**src/rtl/bcd_count_ctrl.sv**
```systemverilog
// Command-driven sequencer for a cascaded BCD counter: CLEAR/LOAD/START/STOP
// over valid/ready, prescaled increments, terminal-value stop and wrap report.
//
// state | meaning
// IDLE  | counter parked, accepts any command
// RUN   | prescaler advancing, count increments on each tick
// HOLD  | count and prescaler frozen after STOP
// DONE  | one-cycle terminal state, count equals limit, commands refused
module bcd_count_ctrl #(
  parameter int DIGITS   = 2,
  parameter int TICK_DIV = 4
) (
  input  logic                clk,
  input  logic                rst,
  input  logic                cmd_valid,
  output logic                cmd_ready,
  input  logic [1:0]          cmd_op,
  input  logic [4*DIGITS-1:0] cmd_data,
  output logic [4*DIGITS-1:0] cnt_o,
  output logic                running_o,
  output logic                done_o,
  output logic                wrap_o
);

  localparam int W  = 4 * DIGITS;
  localparam int PW = (TICK_DIV > 1) ? $clog2(TICK_DIV) : 1;
  localparam logic [PW-1:0] PS_LAST = PW'(TICK_DIV - 1);

  localparam logic [1:0] OP_CLEAR = 2'b00;
  localparam logic [1:0] OP_LOAD  = 2'b01;
  localparam logic [1:0] OP_START = 2'b10;
  localparam logic [1:0] OP_STOP  = 2'b11;

  typedef enum logic [1:0] {S_IDLE, S_RUN, S_HOLD, S_DONE} state_t;

  state_t        state_q, state_nxt;
  logic [W-1:0]  cnt_q, cnt_nxt;
  logic [W-1:0]  lim_q, lim_nxt;
  logic [PW-1:0] presc_q, presc_nxt;
  logic          wrap_q, wrap_nxt;

  logic [W-1:0]  data_san;
  logic [W-1:0]  cnt_inc;
  logic          all_nines;
  logic          tick;
  logic          accept;

  always_ff @(posedge clk) begin
    if (rst) begin
      state_q <= S_IDLE;
      cnt_q   <= '0;
      lim_q   <= '0;
      presc_q <= '0;
      wrap_q  <= 1'b0;
    end else begin
      state_q <= state_nxt;
      cnt_q   <= cnt_nxt;
      lim_q   <= lim_nxt;
      presc_q <= presc_nxt;
      wrap_q  <= wrap_nxt;
    end
  end

  // Operand clamp and ripple-carry BCD increment; final carry means all-9s.
  always_comb begin
    logic carry;
    data_san = '0;
    cnt_inc  = '0;
    carry    = 1'b1;
    for (int i = 0; i < DIGITS; i++) begin
      data_san[4*i +: 4] = (cmd_data[4*i +: 4] > 4'd9) ? 4'd9 : cmd_data[4*i +: 4];
      if (carry && cnt_q[4*i +: 4] == 4'd9) begin
        cnt_inc[4*i +: 4] = 4'd0;
      end else begin
        cnt_inc[4*i +: 4] = cnt_q[4*i +: 4] + {3'b000, carry};
        carry = 1'b0;
      end
    end
    all_nines = carry;
  end

  assign tick   = (state_q == S_RUN) && (presc_q == PS_LAST);
  assign accept = cmd_valid && cmd_ready;

  always_comb begin
    state_nxt = state_q;
    cnt_nxt   = cnt_q;
    lim_nxt   = lim_q;
    wrap_nxt  = 1'b0;
    if (state_q == S_RUN) presc_nxt = tick ? '0 : presc_q + PW'(1);
    else                  presc_nxt = presc_q;

    // An accepted command beats a coincident tick; the increment is dropped.
    if (accept) begin
      case (cmd_op)
        OP_CLEAR: begin
          cnt_nxt   = '0;
          presc_nxt = '0;
          state_nxt = S_IDLE;
        end
        OP_LOAD: begin
          cnt_nxt   = data_san;
          presc_nxt = '0;
          state_nxt = S_IDLE;
        end
        OP_START: begin
          lim_nxt   = data_san;
          state_nxt = (cnt_q == data_san) ? S_DONE : S_RUN;
        end
        default: begin
          if (state_q == S_RUN) state_nxt = S_HOLD;
        end
      endcase
    end else if (state_q == S_DONE) begin
      state_nxt = S_IDLE;
    end else if (tick) begin
      cnt_nxt  = cnt_inc;
      wrap_nxt = all_nines;
      if (cnt_inc == lim_q) state_nxt = S_DONE;
    end
  end

  always_comb begin
    cmd_ready = (state_q != S_DONE);
    running_o = (state_q == S_RUN);
    done_o    = (state_q == S_DONE);
    cnt_o     = cnt_q;
    wrap_o    = wrap_q;
  end

endmodule

```
**config.mk**
```make
export PLATFORM = asap7
export DESIGN_NAME = bcd_count_ctrl
export DESIGN_NICKNAME = d
export VERILOG_FILES = /design/src/rtl/bcd_count_ctrl.sv
export SDC_FILE = /design/constraint.sdc
export NUM_CORES = 1
export LEC_CHECK = 0
export BUFFER_PORTS_ARGS = -buffer_cell BUFx4_ASAP7_75t_R
export CORE_MARGIN = 1
export CORE_UTILIZATION = 55
export CORNER = BC
export DETAILED_ROUTE_END_ITERATION = 8
export GPL_TIMING_DRIVEN = 0
export PLACE_DENSITY = 0.78
export SETUP_SLACK_MARGIN = 30.0
export SLEW_MARGIN = 20
export SYNTH_ARGS = -nofsm -noshare
export SYNTH_HDL_FRONTEND = slang
export SYNTH_SLANG_ARGS = --single-unit
```
**constraint.sdc**
```tcl
# times in ps, capacitances in fF
create_clock -name clk -period 720 [get_ports clk]
set_clock_uncertainty 20 [all_clocks]
set_input_delay 144 -clock clk [delete_from_list [all_inputs] [get_ports clk]]
set_output_delay 144 -clock clk [all_outputs]
set_load 2 [all_outputs]
```
After elaboration in Yosys (flattened, before gate mapping) --
Index checks and enable logic that the tools add are counted.
Operators by class: $add $sub $neg 3, magnitude comparators 2, eq/ne operators 13, muxes and demuxes 20, bitwise operators 2, reductions and logical operators 12
Operators with widths (number):
- $mux 8 | 3
- $mux 2 | 10
- $eq 8x8->1 | 2
- $mux 4 | 4
- $pmux 8 s2 | 1
- $eq 4x4->1 const B | 2
- $gt 4x4->1 const B | 2
- $eq 2x2->1 const B | 3
- $reduce_and 3->1 | 2
- $reduce_bool 3->1 | 2
- $reduce_or 5->1 | 1
- $add 4x1->4 | 1
- $add 4x1->4 const B | 1
- $eq 2x1->1 const B | 2
- $ne 4x3->1 const B | 1
- $pmux 2 s2 | 1
- $logic_and 1x1->1 | 3
- $ne 3x1->1 const B | 1
- $add 2x1->2 const B | 1
- $logic_not 2->1 | 1
- $ne 2x1->1 const B | 1
- $ne 2x2->1 const B | 1
- $not 1->1 | 2
- $reduce_and 2->1 | 1
- other kinds (3) | 3
Word-level totals: register bits 21, input bits 13, output and inout bits 12, logic and storage cells 57

Longest topological paths before layout --
Gate-level depths: netlist of run 1.
depth in word-level cells 9, mapped depth 9, depth with buffers taken out 7

Worst setup path before layout of run 1 --
OpenSTA, ideal clock, no wires.
path kind in2reg, start input cmd_valid, end register lim_q[7], arrival time 272.9 ps, data required time 684.8 ps, slack 411.9 ps, stages 7, cells stage by stage INVx1 -> OR2x2 -> OR3x1 -> BUFx2 -> BUFx3 -> NAND2x1 -> OA211x2
On the way: longest elaborated chain between the ends 2
Ends and longest elaborated chain:
- start: declaration | line 15 | input logic cmd_valid,
- $logic_and 1x1->1 | line 83 | assign accept = cmd_valid && cmd_ready;
- $reduce_and 2->1 (no line)
- end signal: assignment | line 58 | lim_q <= lim_nxt;
- end: declaration | line 38 | logic [W-1:0] lim_q, lim_nxt;
No other way between the ends. A chain may end at the register's enable or synchronous reset.

Worst setup path in the final report of run 1 --
start register state_q[0], end output cmd_ready
On the way: longest elaborated chain between the ends 1
Ends and longest elaborated chain:
- start: declaration | line 36 | state_t state_q, state_nxt;
- start signal: assignment | line 56 | state_q <= state_nxt;
- $ne 2x2->1 | line 124 | cmd_ready = (state_q != S_DONE);
- end: declaration | line 16 | output logic cmd_ready,
No other way between the ends.

==> results of run 1 <==
## per-stage QoR
step                      power (uW)  setup WS, ps
after floorplan                 75.5           412
after global placement          82.9           382
after detailed placement        83.2           382
after CTS                        103           404
after global routing             106           400
final                            103           404
## power by group through the flow
stage | Clock (uW) | Combinational [uW] | Sequential (uW)
2_1_floorplan | 0 | 25.4 | 50.0
3_3_place_gp | 0 | 32.7 | 50.2
3_5_place_dp | 0 | 32.9 | 50.3
4_1_cts | 21.7 | 33.0 | 48.6
5_1_grt | 22.9 | 34.3 | 48.7
6_report | 21.6 | 33.2 | 48.6
## registers in the layout (all words and copies together) (netlist names)
| signal | count |
|---|---|
| state_q | 2 |
| presc_q | 2 |
| wrap_o | 1 |
| cnt_o | 8 |
| lim_q | 8 |
## layout by cell type, fill, tap and decap left out
cell type and instances:
OA21x2 5, INVx3 2, INVx5 1, BUFx4 24, AO21x1 10, BUFx2 7, AO221x1 5, AND2x2 8
OA211x2 20, NAND2x1 15, BUFx4f 1, AND4x1 8, DFFHQNx1 21, OR5x1 3, INVx1 18, AND3x1 7
XNOR2x2 11, BUFx6f 3, XOR2x2 3, OR2x2 9, NOR2x1 8, AOI211x1 1, AO32x1 4, AOI22x1 1
AND5x1 3, OR3x1 7, OR4x1 3, OAI21x1 3, BUFx3 3, INVx4 1, AO22x1 1
## worst max path at each step
| stage | end |
|---|---|
| 4_1_cts | cmd_ready |
| 2_1_floorplan | lim_q[7]$_SDFFE_PP0P_ |
| 3_5_place_dp | lim_q[7]$_SDFFE_PP0P_ |
| 5_1_grt | cmd_ready |
| 6_report | cmd_ready |
| 3_3_place_gp | lim_q[7]$_SDFFE_PP0P_ |
## synth_stat cells
cell type / number
AO21x1: 10
AO22x1: 1
OA211x2: 20
INVx3: 2
BUFx2: 3
OR4x1: 3
AND5x1: 3
AND4x1: 8
INVx5: 1
BUFx6f: 3
AO32x1: 4
AOI22x1: 1
AO221x1: 5
BUFx3: 3
OR3x1: 7
BUFx4f: 1
AND3x1: 7
OA21x2: 5
AOI211x1: 1
INVx4: 1
NOR2x1: 8
AND2x2: 8
INVx1: 18
OR5x1: 3
OAI21x1: 3
NAND2x1: 15
XOR2x2: 3
DFFHQNx1: 21
XNOR2x2: 11
OR2x2: 9
## metal layers
layer | vias to the layer above | global-route usage
M7 | - | 0
M6 | 0 | 0
M4 | 20 | 0.0150
M1 | 732 | -
M5 | 0 | 0.0258
M2 | 1036 | 0.196
M3 | 121 | 0.191
## worst min-delay path, cell delays in order (launching register included)
cell	delay, ps
DFFHQNx1	42
OAI21x1	7
AND4x1	12
## final cells by class
class	instances	area share
Multi-Input combinational cell	135	0.540
Inverter	22	0.0418
Tap cell	46	0.0499
Timing Repair Buffer	24	0.0912
Clock buffer	4	0.0109
Sequential cell	21	0.228
Buffer	10	0.0385
## cells by family after synthesis
group | count (synthesis) | share of synthesized area
AOI/OAI and AO/OA | 50 | 0.251
xor gates and xnor gates | 14 | 0.0985
buffers and inverters | 32 | 0.0947
DFF | 21 | 0.269
and+or+nand+nor | 71 | 0.287
==> results.cfg, run 1 <==
[global_routing]
grt.overflow.total = 0
grt_max_degree = 12
grt_pass1_vias = 1749
grt_first_pass_wirelength_um = 782
grtUsageTotal = 0.0888

[synth]
avgSynthCellArea_um2 = 0.121
syn_area_um2 = 22.8
synth_top_area_frac = 0.269
postSynthCellCount = 188
syn_nets = 201
synth-seq-cells = 21
synth.area.top_cells = DFFHQNx1, OA211x2, XNOR2x2
yosysTopAreaCell = DFFHQNx1
ys_types = 30
yosysWarnings = 1
yosysSeqAreaShare = 0.269

[worst_setup_path]
cp-start-kind = flip-flop
path_max_fanout = 7
path_buf_inv = 3
worstReg2RegEnd = state_q[1]$_SDFFE_PP0P_
r2r_cells = 9
arrival_ps = 152
path_delay_family = buffers and inverters
slowest_delay_ps = 39
slowest_stage = DFFHQNx1
crit_chain = BUFx2 > NOR2x1 > INVx1 > BUFx4
crit_path_end_kind = output port
cp-startpoint = state_q[0]$_SDFFE_PP0P_
critical_path_cell_count = 4
rr_startpoint = cnt_o[2]$_SDFFE_PP0P_
path_class = reg2out
worstPathRequired_ps = 556
reg2reg_slack_ps = 465

[timing]
rsz0062_at_grt = false
worst_pin_slew_ps = 40.7
layout_min_cycle_time_ps = 316
holdWs_ps = 27.1
slew_headroom = 0.873
setup_tns_ps = 0
min_period_over_period = 0.439
clock.fmax_ghz = 3.16
setup_viol = 0
drv_slew = 0
finalHoldViolCount = 0

[cells_and_area]
diodes = 0
syn_to_final_growth_pct = 17.9
fin_area_um2 = 26.9
fillers = 224
multi_input_area_um2 = 14.5
final_nets = 230
final_util = 0.679
final-seq-area_um2 = 6.12
stdcell_count = 262
layout-drive-gt1-share = 0.454

[clocking]
cts_tree = done
cts_buffer_depth = 2
post_cts.repair.setup_buffers = 0
clock-sinks = 21
cts_inserted_buffers = 3
postCtsHoldBufs = 0
h-tree-depth = 1
cts_resized = 0
clock-root-buffer = BUFx2
clk_latency_ps = 36
cts.reportedPaths.clkPinSlew_ps = 28

[detailed_routing]
firstDrtPassIters = 2
drt-total-wl_um = 490
drc = 0
routed_via_density = 7.29
routedLengthm2_um = 183
vias = 1909
wl_per_cell_um = 1.87
wl_m3_um = 243
drtIter0Drc = 47
m4_length_um = 43
top_layer = M5
ant_nets = 0

[power_and_ir_drop]
power_frac_comb = 0.321
pwr-share-clk = 0.209
power_leakage_uw = 0.0183
power.density_nw_per_um2 = 3850
p_sw_uw = 31.0
p_int_uw = 72.3
swShare = 0.300
seq_power_share = 0.470
ir_drop_mv = 1.21

[placement]
hpwl_um = 378
io_buffers = 24
place_area_um2 = 26.6
gp_congestion = 0.498
dp_cells = 258

[floorplanning]
die_y_um = 8.44
rows = 23
die_area_um2 = 71.2
initial_core_util = 0.576
ios = 25
die_w_um = 8.44
coreArea_um2 = 39.6

[worst_hold_path]
min_path_type = reg2reg
whs_endpoint = presc_q[0]$_SDFF_PP0_
holdPathStages = 2
holdCritStartpoint = presc_q[0]$_SDFF_PP0_

[job]
maxCapViolCount = 0

[run_status]
status = finished, final reports clean
Note: power is estimated with default switching activity, not from simulation.
==> run 2, diff against run 1 <==
- CORE_UTILIZATION: 55 -> 52
- clock period: 720 -> 290 ps (I/O delays scaled with it)
==> run 2 against run 1 <==
Against the previous run:
- global-route usage decreased by 0.30 points
- sequential share of layout area decreased by 0.53 points
- via count increased by 1.1%
- combinational power increased to 2.6 times the previous value
- register-to-register slack got worse by 430 ps
- non-clock buffer count increased by 6
- final area increased by 2.4%
- sequential power increased by 150%
==> results.cfg, run 2 (synthesized netlist as in run 1, its figures left out) <==
[floorplanning]
coreArea_um2 = 42.7
initial_core_util = 0.534
die_w_um = 8.62
die_area_um2 = 74.3
rows = 24
die_y_um = 8.62
ios = 25

[timing]
clock.fmax_ghz = 3.90
setup_tns_ps = 0
finalHoldViolCount = 0
rsz0062_at_grt = false
min_period_over_period = 0.883
slew_headroom = 0.867
drv_slew = 0
postLayoutSetupSlackWorst_ps = 33.9
setup_viol = 0
layout_min_cycle_time_ps = 256
worst_pin_slew_ps = 42.6

[run_status]
status = finished, final reports clean

[worst_setup_path]
crit_path_end_kind = flip-flop
cp-startpoint = cnt_o[2]$_SDFFE_PP0P_
worstPathRequired_ps = 298
rr_startpoint = cnt_o[2]$_SDFFE_PP0P_
arrival_ps = 264
path_max_fanout = 8
path_class = reg2reg
cp-start-kind = flip-flop

[placement]
place_ws_ps = 33.1
gp_congestion = 0.507
hpwl_um = 389
io_buffers = 24

[cells_and_area]
diodes = 0
final_nets = 236
layout-drive-gt1-share = 0.468
fillers = 244
syn_to_final_growth_pct = 20.7
most-common-layout-cells = BUFx4, DFFHQNx1, OA211x2
final-seq-area_um2 = 6.12
multi_input_area_um2 = 14.5
final_common_cell = BUFx4

[detailed_routing]
drt-total-wl_um = 515
wl_per_cell_um = 1.91
routedLengthm2_um = 182
ant_nets = 0
firstDrtPassIters = 4
top_layer = M5
m4_length_um = 47
routed_via_density = 7.15
drc = 0
wl_m3_um = 269
drtIter0Drc = 53
vias = 1930

[power_and_ir_drop]
ir_drop_mv = 2.04
power.density_nw_per_um2 = 9470
power_uw = 261
power_leakage_uw = 0.0192

[job]
maxCapViolCount = 0

[global_routing]
grt_pass1_vias = 1820
grt_first_pass_wirelength_um = 832
grt.overflow.total = 0
grtUsageTotal = 0.0858
grt_max_degree = 12

[worst_hold_path]
min_path_type = in2reg
holdCritStartpoint = rst

[clocking]
cts_tree = done
post_cts.repair.setup_buffers = 0
cts_buffer_depth = 2
clk_latency_ps = 35
h-tree-depth = 1
clock-sinks = 21
cts_inserted_buffers = 3
cts.reportedPaths.clkPinSlew_ps = 28
cts_resized = 0
postCtsHoldBufs = 0
clock-root-buffer = BUFx2
[run 2: changes by cell type in the layout (fill, tap and decap cells not counted), sizes merged]
cell,before,now
BUF,38,44
[run 2: layout make-up]
class / instances / share of cell area
Clock buffer: 4 / 0.0106
Multi-Input combinational cell: 135 / 0.527
Buffer: 10 / 0.0376
Inverter: 22 / 0.0408
Timing Repair Buffer: 30 / 0.110
Sequential cell: 21 / 0.223
Tap cell: 48 / 0.0509
[run 2: layer usage]
metal,GRT usage,vias to the layer above
M7,0,-
M6,0,0
M5,0.0262,0
M4,0.0142,17
M3,0.190,120
M2,0.181,1049
M1,-,744
[run 2: path summary, 6_finish.rpt]
kind / slack [ps] / to / depth (start not counted)
worst max-delay path: 34 / state_q[1]$_SDFFE_PP0P_ / 9
worst min-delay path: 15 / lim_q[2]$_SDFFE_PP0P_ / 2
worst max register to register: 34 / state_q[1]$_SDFFE_PP0P_ / 9
worst min register to register: 27 / presc_q[0]$_SDFF_PP0_ / 2
[run 2: critical path: stages (launching register included)]
cell and delay [ps]:
DFFHQNx1 43, BUFx6f 17, INVx5 8, OR5x1 31, BUFx3 19, AO21x1 17
AO221x1 25, XOR2x2 29, AND3x1 18, OA211x2 19
[run 2: where the power goes]
group	internal, uW	switching [uW]
Sequential	115	5.05
Clock	18.5	35.0
Combinational	48.2	38.3
[run 2: per-stage QoR]
step                      cells  area [um^2]   util  hold slack [ps]
final                       270         27.5  0.644             14.8
after global routing        270         27.5  0.644             14.3
after CTS                   264         26.9  0.631             14.4
after detailed placement    260         26.6  0.624             26.3
after global placement      260         26.6  0.624             25.7
after floorplan             188         22.8      -             24.6
==> run 3, diff against run 2 <==
- CORE_UTILIZATION: 52 -> 55
- HOLD_SLACK_MARGIN: default -> 8.0
- clock period: 290 -> 255 ps (I/O delays scaled with it)
==> run 3 against run 2 <==
Against the previous run:
- sequential cell count unchanged
- worst hold slack improved by 5.7 ps
- die area decreased by 4.2%
- setup slack got worse by 23 ps
- core utilization increased by 8.3 points
- largest power group unchanged
- fmax increased by 4.7%
==> results.cfg, run 3 (synthesized netlist as in run 1, its figures left out) <==
[timing]
worst_pin_slew_ps = 40.0
postLayoutSetupSlackWorst_ps = 10.4
setup_viol = 0
clock.fmax_ghz = 4.09
rsz0062_at_grt = true
finalHoldViolCount = 0
slew_headroom = 0.875
min_period_over_period = 0.959
setup_tns_ps = 0
layout_min_cycle_time_ps = 245
drv_slew = 0

[placement]
gp_congestion = 0.506
io_buffers = 24
hpwl_um = 376
place_ws_ps = 2.04

[cells_and_area]
diodes = 0
final_common_cell = BUFx4
final_nets = 246
fillers = 204
most-common-layout-cells = BUFx4, DFFHQNx1, OA211x2
layout-drive-gt1-share = 0.509
final-seq-area_um2 = 6.12
multi_input_area_um2 = 14.8
syn_to_final_growth_pct = 26.4

[clocking]
cts_inserted_buffers = 3
clock-sinks = 21
cts.reportedPaths.clkPinSlew_ps = 27
cts_buffer_depth = 2
clk_latency_ps = 35
cts_tree = done
h-tree-depth = 1
clock-root-buffer = BUFx2

[power_and_ir_drop]
seq_power_share = 0.454
ir_drop_mv = 3.50
power.density_nw_per_um2 = 10500
power_leakage_uw = 0.0206
swShare = 0.299
power_frac_comb = 0.346
pwr-share-clk = 0.199
p_sw_uw = 90.3
p_int_uw = 212
power_uw = 302

[worst_setup_path]
path_buf_inv = 2
path_class = reg2reg
path_max_fanout = 10
arrival_ps = 255
cp-start-kind = flip-flop
path_delay_family = compound AO/OA/AOI/OAI gates
worstPathRequired_ps = 265
slowest_delay_ps = 42
slowest_stage = DFFHQNx1
crit_chain = BUFx6f > OR5x1 > BUFx3 > AO21x1 > AO221x1 > XOR2x2 > AND3x1 > OA211x2
crit_path_end_kind = flip-flop

[detailed_routing]
firstDrtPassIters = 2
routed_via_density = 7.05
drtIter0Drc = 26
vias = 1960
wl_per_cell_um = 1.83
drc = 0
ant_nets = 0
drt-total-wl_um = 509

[floorplanning]
die_w_um = 8.44
rows = 23
ios = 25
die_area_um2 = 71.2
initial_core_util = 0.576
die_y_um = 8.44
coreArea_um2 = 39.6

[run_status]
status = finished, final reports clean

[global_routing]
grt_first_pass_wirelength_um = 822
grt_pass1_vias = 1809
grt_max_degree = 12
grtUsageTotal = 0.0919
grt.overflow.total = 0

[worst_hold_path]
min_path_type = in2reg

[job]
maxCapViolCount = 0
==> run 3: power groups by stage <==
| stage | logic (uW) | clock network, uW | registers (uW) |
|---|---|---|---|
| floorplan | 72.2 | 0 | 141 |
| global placement | 92.7 | 0 | 142 |
| detailed placement | 93.3 | 0 | 142 |
| CTS | 101 | 60.6 | 137 |
| global route | 108 | 63.2 | 138 |
| finish | 105 | 60.1 | 137 |
==> run 3: cell type report <==
| class | instances | share of cell area |
|---|---|---|
| multi-input combinational | 135 | 0.515 |
| sequential | 21 | 0.213 |
| timing repair buffer | 40 | 0.137 |
| tap | 46 | 0.0466 |
| inverter | 22 | 0.0410 |
| buffer | 10 | 0.0375 |
| clock buffer | 4 | 0.0101 |
==> run 3: final timing paths <==
| path | start | to | slack, ps | depth (start not counted) |
|---|---|---|---|---|
| hold / removal | rst | lim_q[2]$_SDFFE_PP0P_ | 21 | 3 |
| setup reg to reg | cnt_o[0]$_SDFFE_PP0P_ | state_q[1]$_SDFFE_PP0P_ | 10 | 8 |
| hold reg to reg | presc_q[0]$_SDFF_PP0_ | presc_q[0]$_SDFF_PP0_ | 27 | 2 |
| setup / recovery | cnt_o[0]$_SDFFE_PP0P_ | state_q[1]$_SDFFE_PP0P_ | 10 | 8 |
==> run 3: worst min-delay path, cell delays in order <==
cell and delay (ps):
BUFx2 10, BUFx4 19, AOI211x1 8
==> run 3: routing by layer <==
layer	share of wire	vias to the layer above	track usage	wire (um)
M3	0.50	136	0.192	256
M4	0.098	21	0.0216	50
M1	-	764	-	-
M5	0.035	0	0.0233	18
M6	0	0	0	0
M7	0	-	0	0
M2	0.36	1039	0.208	183
==> run 3: repair_timing <==
action                                 in CTS  in global routing
cloned                                      0                  0
endpoints found under the hold margin       1                  0
pin swaps                                   6                  4
gates resized for setup                     3                  3
hold buffers                                1                  0
setup buffers                              10                  5
setup endpoints to repair                   9                  9
==> run 3: through the flow <==
stage | hold slack, ps | util | std cells | instance area, um^2
floorplan | 24.6 | - | 188 | 22.9
global placement | 25.9 | 0.674 | 258 | 26.7
detailed placement | 26.5 | 0.674 | 258 | 26.7
CTS | 19.1 | 0.715 | 273 | 28.3
global route | 20.4 | 0.728 | 278 | 28.8
finish | 20.5 | 0.728 | 278 | 28.8
